<file path="src/rtl/quiz_round_controller.sv">
`default_nettype none
// ============================================================================
// quiz_round_controller : three-group buzzer arbiter, answer timer and scorer
// Revision 1.0 - initial release
// ============================================================================
module quiz_round_controller #(
  parameter int WINDOW  = 50,
  parameter int ANS_CYC = 30,
  parameter int SCORE_W = 4
) (
  input  logic               clk,
  input  logic               X5,
  input  logic               X0,
  input  logic               X1,
  input  logic               X2,
  input  logic               X3,
  input  logic               X4,
  input  logic               start,
  input  logic               judge_ok,
  input  logic               judge_bad,
  output logic               Y0,
  output logic               Y1,
  output logic               Y2,
  output logic               armed,
  output logic [2:0]         lock,
  output logic [SCORE_W-1:0] score0,
  output logic [SCORE_W-1:0] score1,
  output logic [SCORE_W-1:0] score2,
  output logic               round_done,
  output logic               timeout
);

  localparam int c_CNT_MAX = (WINDOW > ANS_CYC) ? WINDOW : ANS_CYC;
  localparam int c_CNT_W   = (c_CNT_MAX > 2) ? $clog2(c_CNT_MAX) : 1;
  localparam logic [c_CNT_W-1:0] c_WIN_LOAD  = c_CNT_W'(WINDOW - 1);
  localparam logic [c_CNT_W-1:0] c_ANS_LOAD  = c_CNT_W'(ANS_CYC - 1);
  localparam logic [c_CNT_W-1:0] c_CNT_ONE   = c_CNT_W'(1);
  localparam logic [SCORE_W-1:0] c_SCORE_MAX = '1;
  localparam logic [SCORE_W-1:0] c_SCORE_ONE = SCORE_W'(1);

  typedef enum logic [1:0] {
    S_IDLE   = 2'd0,
    S_ARMED  = 2'd1,
    S_ANSWER = 2'd2
  } state_t;

  state_t               state_q, state_d;
  logic [c_CNT_W-1:0]   cnt_q, cnt_d;
  logic [2:0]           lock_q, lock_d;
  logic [1:0]           rr_ptr_q, rr_ptr_d;
  logic [1:0]           win_q, win_d;
  logic [SCORE_W-1:0]   score_q [3];
  logic [SCORE_W-1:0]   score_d [3];
  logic [2:0]           lamp_q, lamp_d;
  logic                 armed_q, armed_d;
  logic                 round_done_q, round_done_d;
  logic                 timeout_q, timeout_d;

  logic [2:0]           w_req;
  logic [2:0]           w_elig;
  logic [1:0]           w_pick0, w_pick1, w_pick2;
  logic                 w_grant_vld;
  logic [1:0]           w_grant_idx;
  logic [2:0]           w_win_mask;
  logic [2:0]           w_lock_fail;

  function automatic logic [1:0] next_idx(input logic [1:0] idx);
    return (idx == 2'd2) ? 2'd0 : idx + 2'd1;
  endfunction

  assign w_req       = {X3 & X4, X2, X0 | X1};
  assign w_elig      = w_req & ~lock_q;
  assign w_win_mask  = 3'b001 << win_q;
  assign w_lock_fail = lock_q | w_win_mask;

  // Round-robin search order starts at rr_ptr and wraps modulo 3.
  assign w_pick0 = rr_ptr_q;
  assign w_pick1 = next_idx(w_pick0);
  assign w_pick2 = next_idx(w_pick1);

  always_comb begin
    w_grant_vld = 1'b1;
    w_grant_idx = w_pick0;
    if (w_elig[w_pick0]) begin
      w_grant_idx = w_pick0;
    end else if (w_elig[w_pick1]) begin
      w_grant_idx = w_pick1;
    end else if (w_elig[w_pick2]) begin
      w_grant_idx = w_pick2;
    end else begin
      w_grant_vld = 1'b0;
    end
  end

  always_comb begin
    state_d      = state_q;
    cnt_d        = cnt_q;
    lock_d       = lock_q;
    rr_ptr_d     = rr_ptr_q;
    win_d        = win_q;
    score_d      = score_q;
    round_done_d = 1'b0;
    timeout_d    = 1'b0;

    case (state_q)
      S_IDLE: begin
        // False starts are recorded even on the cycle start is taken.
        lock_d = lock_q | w_req;
        if (start) begin
          state_d = S_ARMED;
          cnt_d   = c_WIN_LOAD;
        end
      end

      S_ARMED: begin
        if (w_grant_vld) begin
          win_d    = w_grant_idx;
          rr_ptr_d = next_idx(w_grant_idx);
          cnt_d    = c_ANS_LOAD;
          state_d  = S_ANSWER;
        end else if (cnt_q == '0) begin
          state_d      = S_IDLE;
          lock_d       = '0;
          round_done_d = 1'b1;
          timeout_d    = 1'b1;
        end else begin
          cnt_d = cnt_q - c_CNT_ONE;
        end
      end

      S_ANSWER: begin
        if (judge_ok) begin
          if (score_q[win_q] != c_SCORE_MAX) begin
            score_d[win_q] = score_q[win_q] + c_SCORE_ONE;
          end
          state_d      = S_IDLE;
          lock_d       = '0;
          round_done_d = 1'b1;
        end else if (judge_bad || (cnt_q == '0)) begin
          if (w_lock_fail == 3'b111) begin
            state_d      = S_IDLE;
            lock_d       = '0;
            round_done_d = 1'b1;
            timeout_d    = 1'b1;
          end else begin
            lock_d  = w_lock_fail;
            state_d = S_ARMED;
            cnt_d   = c_WIN_LOAD;
          end
        end else begin
          cnt_d = cnt_q - c_CNT_ONE;
        end
      end

      default: begin
        state_d = S_IDLE;
      end
    endcase

    // Lamp and armed are registered images of the next state.
    lamp_d  = (state_d == S_ANSWER) ? (3'b001 << win_d) : 3'b000;
    armed_d = (state_d == S_ARMED);
  end

  always_ff @(posedge clk) begin
    if (X5) begin
      state_q      <= S_IDLE;
      cnt_q        <= '0;
      lock_q       <= '0;
      rr_ptr_q     <= '0;
      win_q        <= '0;
      score_q      <= '{default: '0};
      lamp_q       <= '0;
      armed_q      <= 1'b0;
      round_done_q <= 1'b0;
      timeout_q    <= 1'b0;
    end else begin
      state_q      <= state_d;
      cnt_q        <= cnt_d;
      lock_q       <= lock_d;
      rr_ptr_q     <= rr_ptr_d;
      win_q        <= win_d;
      score_q      <= score_d;
      lamp_q       <= lamp_d;
      armed_q      <= armed_d;
      round_done_q <= round_done_d;
      timeout_q    <= timeout_d;
    end
  end

  assign Y0         = lamp_q[0];
  assign Y1         = lamp_q[1];
  assign Y2         = lamp_q[2];
  assign armed      = armed_q;
  assign lock       = lock_q;
  assign score0     = score_q[0];
  assign score1     = score_q[1];
  assign score2     = score_q[2];
  assign round_done = round_done_q;
  assign timeout    = timeout_q;

endmodule
`default_nettype wire

</file>
<file path="config.mk">
export PLATFORM = ihp-sg13g2
export DESIGN_NAME = quiz_round_controller
export DESIGN_NICKNAME = d
export VERILOG_FILES = /design/src/rtl/quiz_round_controller.sv
export SDC_FILE = /design/constraint.sdc
export NUM_CORES = 1
export LEC_CHECK = 0
export BUFFER_PORTS_ARGS = -buffer_cell sg13g2_buf_2
export CELL_PAD_IN_SITES_DETAIL_PLACEMENT = 1
export CELL_PAD_IN_SITES_GLOBAL_PLACEMENT = 1
export CORE_MARGIN = 24
export CORE_UTILIZATION = 45
export DETAILED_ROUTE_END_ITERATION = 16
export HOLD_SLACK_MARGIN = 0.12
export PLACE_DENSITY = 0.8
export SLEW_MARGIN = 20
export SYNTH_ARGS = -nofsm -noshare
export SYNTH_HDL_FRONTEND = slang
export SYNTH_SLANG_ARGS = --single-unit
</file>
<file path="constraint.sdc">
create_clock -name clk -period 1.8 [get_ports clk]
set_clock_uncertainty 0.1 [all_clocks]
set_input_delay 0.36 -clock clk [delete_from_list [all_inputs] [get_ports clk]]
set_output_delay 0.36 -clock clk [all_outputs]
set_load 0.02 [all_outputs]
</file>
### Word-level counts from Yosys, hierarchy flattened

Index checks and enable logic that the tools add are counted.

* register bits: 33
* output and inout port bits: 21
* input port bits: 10
* logic and storage cells: 109

* muxes and demuxes: 51
* equal/unequal tests: 16
* $lt $le $gt $ge: 5
* bitwise gates (word level): 8
* shifts and indexed selects: 2
* reductions and logical operators: 10
* add/sub/neg operators: 5

Operators by type and width (count)
* 6-bit 2-to-1 mux: 6
* 2-bit 2-to-1 mux: 13
* 6-bit case mux with 3 select lines: 1
* 3-bit 2-to-1 mux: 5
* 1-bit 2-to-1 mux: 13
* 12-bit bitwise mux: 1
* 4-bit 2-to-1 mux: 3
* 2-bit equality test, second input constant: 5
* 2-bit by 3-bit less-than comparator with 1-bit output, second input constant: 3
* 3-bit != test, second input constant: 3
* 3-bit case mux with 3 select lines: 1
* 4-bit binary-select mux with 2-bit select: 1
* 4-bit demux with 2-bit select: 1
* 2-bit != test, second input constant: 4
* 2-bit by 1-bit adder with 2-bit output, second input constant: 3
* 1-bit binary-select mux with 2-bit select: 3
* 6-bit zero test: 1
* 3-bit OR: 2
* 2-bit case mux with 3 select lines: 1
* 1-bit by 2-bit << shifter with 3-bit output, first input constant: 2
* 6-bit by 1-bit subtractor with 6-bit output, second input constant: 1
* 5-bit AND reduction: 1
* 4-bit by 1-bit adder with 4-bit output, second input constant: 1
* 2-bit by 1-bit equality test with 1-bit output, second input constant: 2
* 19 further kinds: 20

### Logic depth before layout (Yosys ltp)

Gate-level depths: netlist of run 1.

* depth after elaboration: 14
* mapped depth: 7
* gate-level depth less buffers: 6

### Worst setup path after synthesis of run 1

No wires, ideal clock.

* kind: input port to flip-flop
* start point: input port X0
* end point: register lock_q[2] (netlist: lock[2])
* buffers on the path: 1
* slack: 0.304 ns
* data required time: 1.583 ns
* stages: 7
* arrival time: 1.279 ns
* library setup time: 0.117 ns
* cell sequence: or2_1 -> a21oi_1 -> a21o_1 -> buf_1 -> nand3_1 -> or3_1 -> and3_1

* cells in the longest elaborated chain, start to end: 9
* elaborated cells between the ends (all ways): 13
* classes of those cells: eq/ne: 1; mux: 9; bitwise: 2; reduce/logical: 1

Ends and longest elaborated chain
* from (decl): RTL line 13 `input logic X0,`
* 1-bit OR *: RTL line 71 `assign w_req = {X3 & X4, X2, X0 | X1};`
* 3-bit bitwise AND *: RTL line 72 `assign w_elig = w_req & ~lock_q;`
* 1-bit binary-select mux with 2-bit select: RTL line 88 `end else if (w_elig[w_pick2]) begin`
* 1-bit 2-to-1 mux (implied by the code): RTL line 88
* 1-bit 2-to-1 mux: RTL line 88
* 1-bit 2-to-1 mux: RTL line 86 `end else if (w_elig[w_pick1]) begin`
* 1-bit 2-to-1 mux *: RTL line 84 `if (w_elig[w_pick0]) begin`
* 2-bit != test (no line) *
* 4-bit AND reduction (no line) *
* to (signal assigned): RTL line 180 `lock_q <= lock_d;`
* to (decl): RTL line 49 `logic [2:0] lock_q, lock_d;`

Every way passes the cells marked *; elsewhere a longest branch is shown, timed or not. The select of a mux whose other input is x is not followed.
A chain may end at the register's enable or synchronous reset.

### Worst setup path in the final report of run 1

* start point: register win_q[1]
* end point: register score_q (netlist bit score0[0])

* cells in the longest elaborated chain, start to end: 6
* elaborated cells between the ends (all ways): 13
* classes of those cells: add/sub: 1; order compare: 2; eq/ne: 1; mux: 6; bitwise: 1; reduce/logical: 2

Ends and longest elaborated chain
* from (decl): RTL line 51 `logic [1:0] win_q, win_d;`
* from (signal assigned): RTL line 182 `win_q <= win_d;`
* 2-bit inverter with 3-bit output (implied by the code) *: RTL line 133, 134
* 4-bit binary-select mux with 2-bit select, or another cell as far along: RTL line 133, 134
* 4-bit 2-to-1 mux (implied by the code) or 1-bit logical AND (tied branches): RTL line 133, 134
* 4-bit 2-to-1 mux, on equally long branches: RTL line 133, 134
* 4-bit by 1-bit adder with 4-bit output, or another cell as far along: RTL line 134 `score_d[win_q] = score_q[win_q] + c_SCORE_ONE;`
* 12-bit bitwise mux or 3-bit AND reduction (tied branches)
* to (signal assigned): RTL line 183 `score_q <= score_d;`
* to (decl): RTL line 52 `logic [SCORE_W-1:0] score_q [3];`

Marks and branches as above.

==> results of run 1 <==
## cell usage after synthesis
library cell / count
sg13g2_nand2b_1: 8
sg13g2_a21o_1: 7
sg13g2_and4_1: 1
sg13g2_and2_1: 9
sg13g2_nand2_2: 1
sg13g2_dfrbpq_1: 32
sg13g2_nand3b_1: 4
sg13g2_or3_1: 1
sg13g2_inv_1: 13
sg13g2_and3_1: 6
sg13g2_nor3_1: 5
sg13g2_nand4_1: 4
sg13g2_xnor2_1: 2
sg13g2_or3_2: 1
sg13g2_a21oi_1: 15
sg13g2_a22oi_1: 10
sg13g2_or2_1: 6
sg13g2_mux2_1: 11
sg13g2_nor2b_1: 9
sg13g2_nand2_1: 7
sg13g2_nor3_2: 1
sg13g2_buf_8: 1
sg13g2_or4_1: 1
sg13g2_buf_1: 5
sg13g2_nor2b_2: 1
sg13g2_a221oi_1: 9
sg13g2_nor4_2: 1
sg13g2_nand3_1: 10
sg13g2_tiehi: 1
sg13g2_o21ai_1: 22
sg13g2_nor2_1: 18
## cell type report
class | count | area [sq um]
fill | 526 | 3120
inverter | 13 | 70.8
sequential | 32 | 1570
tie | 32 | 232
multi-input combinational | 170 | 1790
timing repair buffer | 46 | 390
clock buffer | 9 | 131
## worst max path at each step
stage	startpoint	to	slack [ns]
floorplan	X0	lock[2]	0.30
global placement	X4	lamp_q[1]	0.16
detailed placement	X4	lamp_q[0]	0.15
CTS	win_q[1]	score0[0]	0.14
global route	win_q[1]	score0[0]	0.01
finish	win_q[1]	score0[0]	0.14
## power groups by stage
| stage | logic, mW | registers (mW) | clock network, mW |
|---|---|---|---|
| 6_report | 0.238 | 1.04 | 0.348 |
| 5_1_grt | 0.266 | 1.04 | 0.386 |
| 4_1_cts | 0.237 | 1.04 | 0.361 |
| 3_5_place_dp | 0.236 | 1.05 | 0 |
| 3_3_place_gp | 0.232 | 1.05 | 0 |
| 2_1_floorplan | 0.161 | 1.05 | 0 |
## flip-flops by register name (all words and copies together) (netlist names)
name,count
state_q,1
lock,3
score0,4
round_done,1
timeout,1
rr_ptr_q,2
lamp_q,3
score2,4
armed,1
win_q,2
cnt_q,6
score1,4
## stage by stage
stage	hold WS (ns)	total power, mW	cell area [sq um]
final	0.221	1.62	4180
after global routing	0.232	1.69	4180
after CTS	0.224	1.64	4180
after detailed placement	0.212	1.28	4050
after global placement	0.209	1.28	4050
after floorplan	0.192	1.21	3720
## kinds of logic after synthesis
kind of cell    count (synthesis)  synth area share
simple gates                   94             0.257
other cells                     1           0.00208
xor+xnor                        2           0.00831
mux                            11            0.0571
compound gates                 63             0.190
flops                          32             0.449
buf+inv                        19            0.0374
## worst register-to-register path, stage delays in order, from the launching register on
cell             delay, ns
sg13g2_dfrbpq_1       0.25
sg13g2_buf_2          0.15
sg13g2_mux2_1         0.17
sg13g2_a22oi_1        0.14
sg13g2_or4_1          0.16
sg13g2_nand4_1        0.30
sg13g2_mux2_1         0.21
sg13g2_and2_1         0.08
## layer usage
layer / share of wire / global-route usage
Metal2: 0.50 / 0.133
Metal3: 0.48 / 0.101
Metal4: 0.014 / 0
Metal5: 0 / 0
==> results.cfg, run 1 <==
[clock_network]
cts.hold.buffers_added = 0
tritoncts_num_sinks = 32
cts_tree = done
clk_pin_slew_ns = 0.04
post-cts-setup-buffers = 0
cts_made_buffers = 9
clkLatencyLatePin_ns = 0.22
clock_tree.root_cell = sg13g2_buf_4
ctsHtreeMaxLevel = 3
ctsResizeCount = 0
max-clock-path-buffers = 2

[route]
route.metal3.wl_microns = 3620
metal2_length_microns = 3770
post-route-drc-count = 0
drt_first_iter_violations = 100
detailroute.via_count = 1794
route.antenna.remaining_nets = 0
via_per_inst = 5.94
drt_pre_antenna_iters = 4
routed_wl_microns = 7500
wire_per_inst_microns = 24.8
route.metal4.wl_microns = 105

[pwr]
power.sequential.fraction = 0.639
power_leakage_nw = 182
p_comb_frac = 0.146
clkPwrFrac = 0.214
internal_power_mw = 1.29
power-per-cell-area_nw_per_um2 = 388
p_sw_mw = 0.337
p_sw_frac = 0.208
worst_ir_drop_vdd_mv = 6.80

[placed_design]
place_inst = 293
routabilityCongestion = 0.480
hpwlAfterDp_microns = 6050
buffer_ports.inserted = 30
place_ws_ns = 0.146

[layout]
layout-drive-gt1-share = 0.149
finalCoreUtilization = 0.572
antenna-diode-count = 0
instances_no_fill = 302
total_number_of_nets_in_the_final_design = 314
mostFrequentLayoutCells = sg13g2_dfrbpq_1 (32), sg13g2_tiehi (32), sg13g2_buf_2 (31)
area_growth_pct = 19.6

[logic_synthesis]
synth-seq-area-share = 0.449
yosysUniqueCellTypes = 31
synth_top_cells_by_area = sg13g2_dfrbpq_1 (45%), sg13g2_mux2_1 (5.7%), sg13g2_o21ai_1 (5.7%)
ys_warn_count = 1
synthesis.instances = 222
synth_area_sq_um = 3490
post_synth.cell_area_avg_sq_um = 15.7
yosys.area.top_type_share = 0.449
synth_seq_cells = 32
post-synth-top-area-cell = sg13g2_dfrbpq_1

[global_route]
globalRouteOverflowTotal = 0
grt_max_degree = 9
gr-usage-all-layers = 0.0575
grt_pass1_wl_microns = 11800
first_global_vias = 1941
antenna_found_initial = 0

[critical_path]
critical-path-max-stage-delay_ns = 0.30
setup.worst_path.end_class = flop
cp.arrival_ns = 1.67
critical_path.reg2reg.endpoint = score0[0]
path_delay_family = simple AND/OR/NAND/NOR gates
cp.required_ns = 1.81
startpoint_type = flop
critPathMaxFanout = 7
worstSetupPathType = reg2reg
critPathMostFrequentCell = sg13g2_mux2_1
ff2ff_path_depth = 7
timing.critical_path.cells = buf_2 -> mux2_1 -> a22oi_1 -> or4_1 -> nand4_1 -> mux2_1 -> and2_1
critical_path_depth = 7
crit_path_top_delay_cell = sg13g2_nand4_1
r2r-start = win_q[1]
critical_path.n_buffers_inverters = 1
setup.reg_to_reg.worst_slack_ns = 0.14

[floorplan]
core_region_area_sq_um = 7300
start_util = 0.478
tapcell.inserted = 0
ioPinCount = 31
core.rowCount = 22
floorplan.die_area_sq_um = 18500
chipWidth_microns = 136
die_y_microns = 136

[job]
maxCapViolations = 0

[sta]
fin_tns_setup_ns = 0
tightestPinTransition_ns = 0.327
timing.final.crit_period_ns = 1.66
endpoints_failing_hold = 0
final.period_utilization = 0.922
fanout_violations = 0
timing.slew.headroom = 0.870
worst_slack_ns = 0.140
max_clock_freq_mhz = 603
rsz0062_at_grt = false
report.final.setup_viol = 0
drv_slew = 0

[hold_path]
timing.hold.worst.start = cnt_q[5]
min_delay_path_depth = 2
min-delay-path-class = reg2reg
worstHoldEndpoint = cnt_q[5]

[run_status]
status = finished, final reports clean
Note: power is estimated with default switching activity, not from simulation.
==> run 2, diff against run 1 <==
--- a/config.mk
+++ b/config.mk
@@ -9,10 +9,11 @@
 export CELL_PAD_IN_SITES_DETAIL_PLACEMENT = 1
 export CELL_PAD_IN_SITES_GLOBAL_PLACEMENT = 1
 export CORE_MARGIN = 24
-export CORE_UTILIZATION = 45
+export CORE_UTILIZATION = 30
+export CTS_CLUSTER_SIZE = 7
 export DETAILED_ROUTE_END_ITERATION = 16
 export HOLD_SLACK_MARGIN = 0.12
-export PLACE_DENSITY = 0.8
+export PLACE_DENSITY = 0.56
 export SLEW_MARGIN = 20
 export SYNTH_ARGS = -nofsm -noshare
 export SYNTH_HDL_FRONTEND = slang
==> run 2 against run 1 <==
  * Die area increased by 31%
  * Clock-buffer cell count did not move
  * Largest power group unchanged
  * Sequential cell count unchanged
  * Via count increased by 2.0%
  * Critical path depth increased by 1
  * Sequential share of layout area down 0.34 points
  * Maximum frequency increased by 2.6%
  * Worst hold slack worse by 0.039 ns
  * Clock power about the same
==> results.cfg, run 2 (same netlist as run 1, synthesis figures left out) <==
[run_status]
status = finished, final reports clean

[route]
post-route-drc-count = 0
route.metal4.wl_microns = 105
route.metal3.wl_microns = 3970
route.antenna.remaining_nets = 0
wire_per_inst_microns = 25.4
detailroute.via_count = 1829
drt_first_iter_violations = 77
routed_wl_microns = 7800
via_per_inst = 5.96
metal2_length_microns = 3730
drt_pre_antenna_iters = 4

[layout]
mostFrequentLayoutCells = sg13g2_dfrbpq_1 (32), sg13g2_tiehi (32), sg13g2_buf_2 (32)
instances_no_fill = 307
area_growth_pct = 20.7
max_flop_register = cnt_q
area_occupied_by_multi_input_gates_sq_um = 1790
seqCellArea_sq_um = 1570
layout-drive-gt1-share = 0.150
total_number_of_nets_in_the_final_design = 319
fillers = 823
antenna-diode-count = 0
largest_register_ff_count = 6

[clock_network]
cts_tree = done
clkLatencyLatePin_ns = 0.22
post-cts-setup-buffers = 0
clk_pin_slew_ns = 0.04
cts.hold.buffers_added = 0
cts_made_buffers = 9
clock_tree.root_cell = sg13g2_buf_4
ctsHtreeMaxLevel = 3
ctsResizeCount = 0
max-clock-path-buffers = 2
tritoncts_num_sinks = 32

[global_route]
grt_pass1_wl_microns = 12500
first_global_vias = 2031
grt_max_degree = 9
antenna_found_initial = 0
globalRouteOverflowTotal = 0
gr-usage-all-layers = 0.0461

[sta]
final.period_utilization = 0.899
tightestPinTransition_ns = 0.288
fin_tns_setup_ns = 0
timing.final.crit_period_ns = 1.62
fanout_violations = 0
fin_hold_ws_ns = 0.182
rsz0062_at_grt = false
endpoints_failing_hold = 0
report.final.setup_viol = 0
drv_slew = 0
timing.slew.headroom = 0.885
max_clock_freq_mhz = 618

[floorplan]
core.rowCount = 27
die_y_microns = 156
start_util = 0.318
core_region_area_sq_um = 11000
floorplan.die_area_sq_um = 24300
tapcell.inserted = 0
ioPinCount = 31
chipWidth_microns = 156

[critical_path]
crit_path_top_delay_cell = sg13g2_dfrbpq_1
startpoint_type = flop
critical_path.n_buffers_inverters = 2
setup.worst_path.end_class = flop
timing.critical_path.cells = buf_2 -> mux2_1 -> a22oi_1 -> buf_1 -> nor2_1 -> xnor2_1 -> nand4_1 -> o21ai_1
worstSetupPathType = reg2reg
path_delay_family = buffers and inverters
cp.required_ns = 1.78
critical-path-max-stage-delay_ns = 0.27
cp.arrival_ns = 1.60
critPathMaxFanout = 7

[job]
maxCapViolations = 0

[pwr]
power-per-cell-area_nw_per_um2 = 387
power_leakage_nw = 407
worst_ir_drop_vdd_mv = 4.65

[placed_design]
routabilityCongestion = 0.483
place_inst = 298
hpwlAfterDp_microns = 6270
buffer_ports.inserted = 30

[hold_path]
min-delay-path-class = in2reg
[run 2: cell types whose count changed in the layout (fill, tap and decap cells not counted)]
cell          delta
sg13g2_buf_1     +4
sg13g2_buf_2     +1
[run 2: worst paths after layout]
check                  from        end  slack (ns)  cells past startpoint
setup / recovery   win_q[1]  score1[2]        0.18                      8
hold / removal           X5   cnt_q[5]        0.18                      2
hold reg to reg   score2[2]  score2[2]        0.22                      2
setup reg to reg   win_q[1]  score1[2]        0.18                      8
[run 2: power by group]
| part | total (mW) | switching [mW] | internal [mW] |
|---|---|---|---|
| registers | 1.04 | 0.0288 | 1.01 |
| clock network | 0.351 | 0.168 | 0.182 |
| logic | 0.243 | 0.146 | 0.0969 |
| total | 1.63 | 0.343 | 1.29 |
[run 2: per-stage QoR]
stage | setup slack [ns] | total power, mW | utilization | cell area, sq um
2_1_floorplan | 0.304 | 1.21 | - | 3720
3_3_place_gp | 0.0794 | 1.29 | 0.373 | 4090
3_5_place_dp | 0.128 | 1.29 | 0.373 | 4090
4_1_cts | 0.195 | 1.65 | 0.384 | 4220
5_1_grt | 0.0487 | 1.72 | 0.384 | 4220
6_report | 0.182 | 1.63 | 0.384 | 4220
[run 2: layout make-up]
cell class	instances	area share
multi-input combinational	170	0.424
sequential	32	0.372
timing repair buffer	51	0.102
tie	32	0.0551
clock buffer	9	0.0310
inverter	13	0.0168
[run 2: layer usage]
layer | vias to the layer above | share of wire | GRT usage
Metal1 | 966 | - | -
Metal2 | 840 | 0.48 | 0.104
Metal3 | 23 | 0.51 | 0.0827
Metal4 | 0 | 0.013 | 0
Metal5 | - | 0 | 0
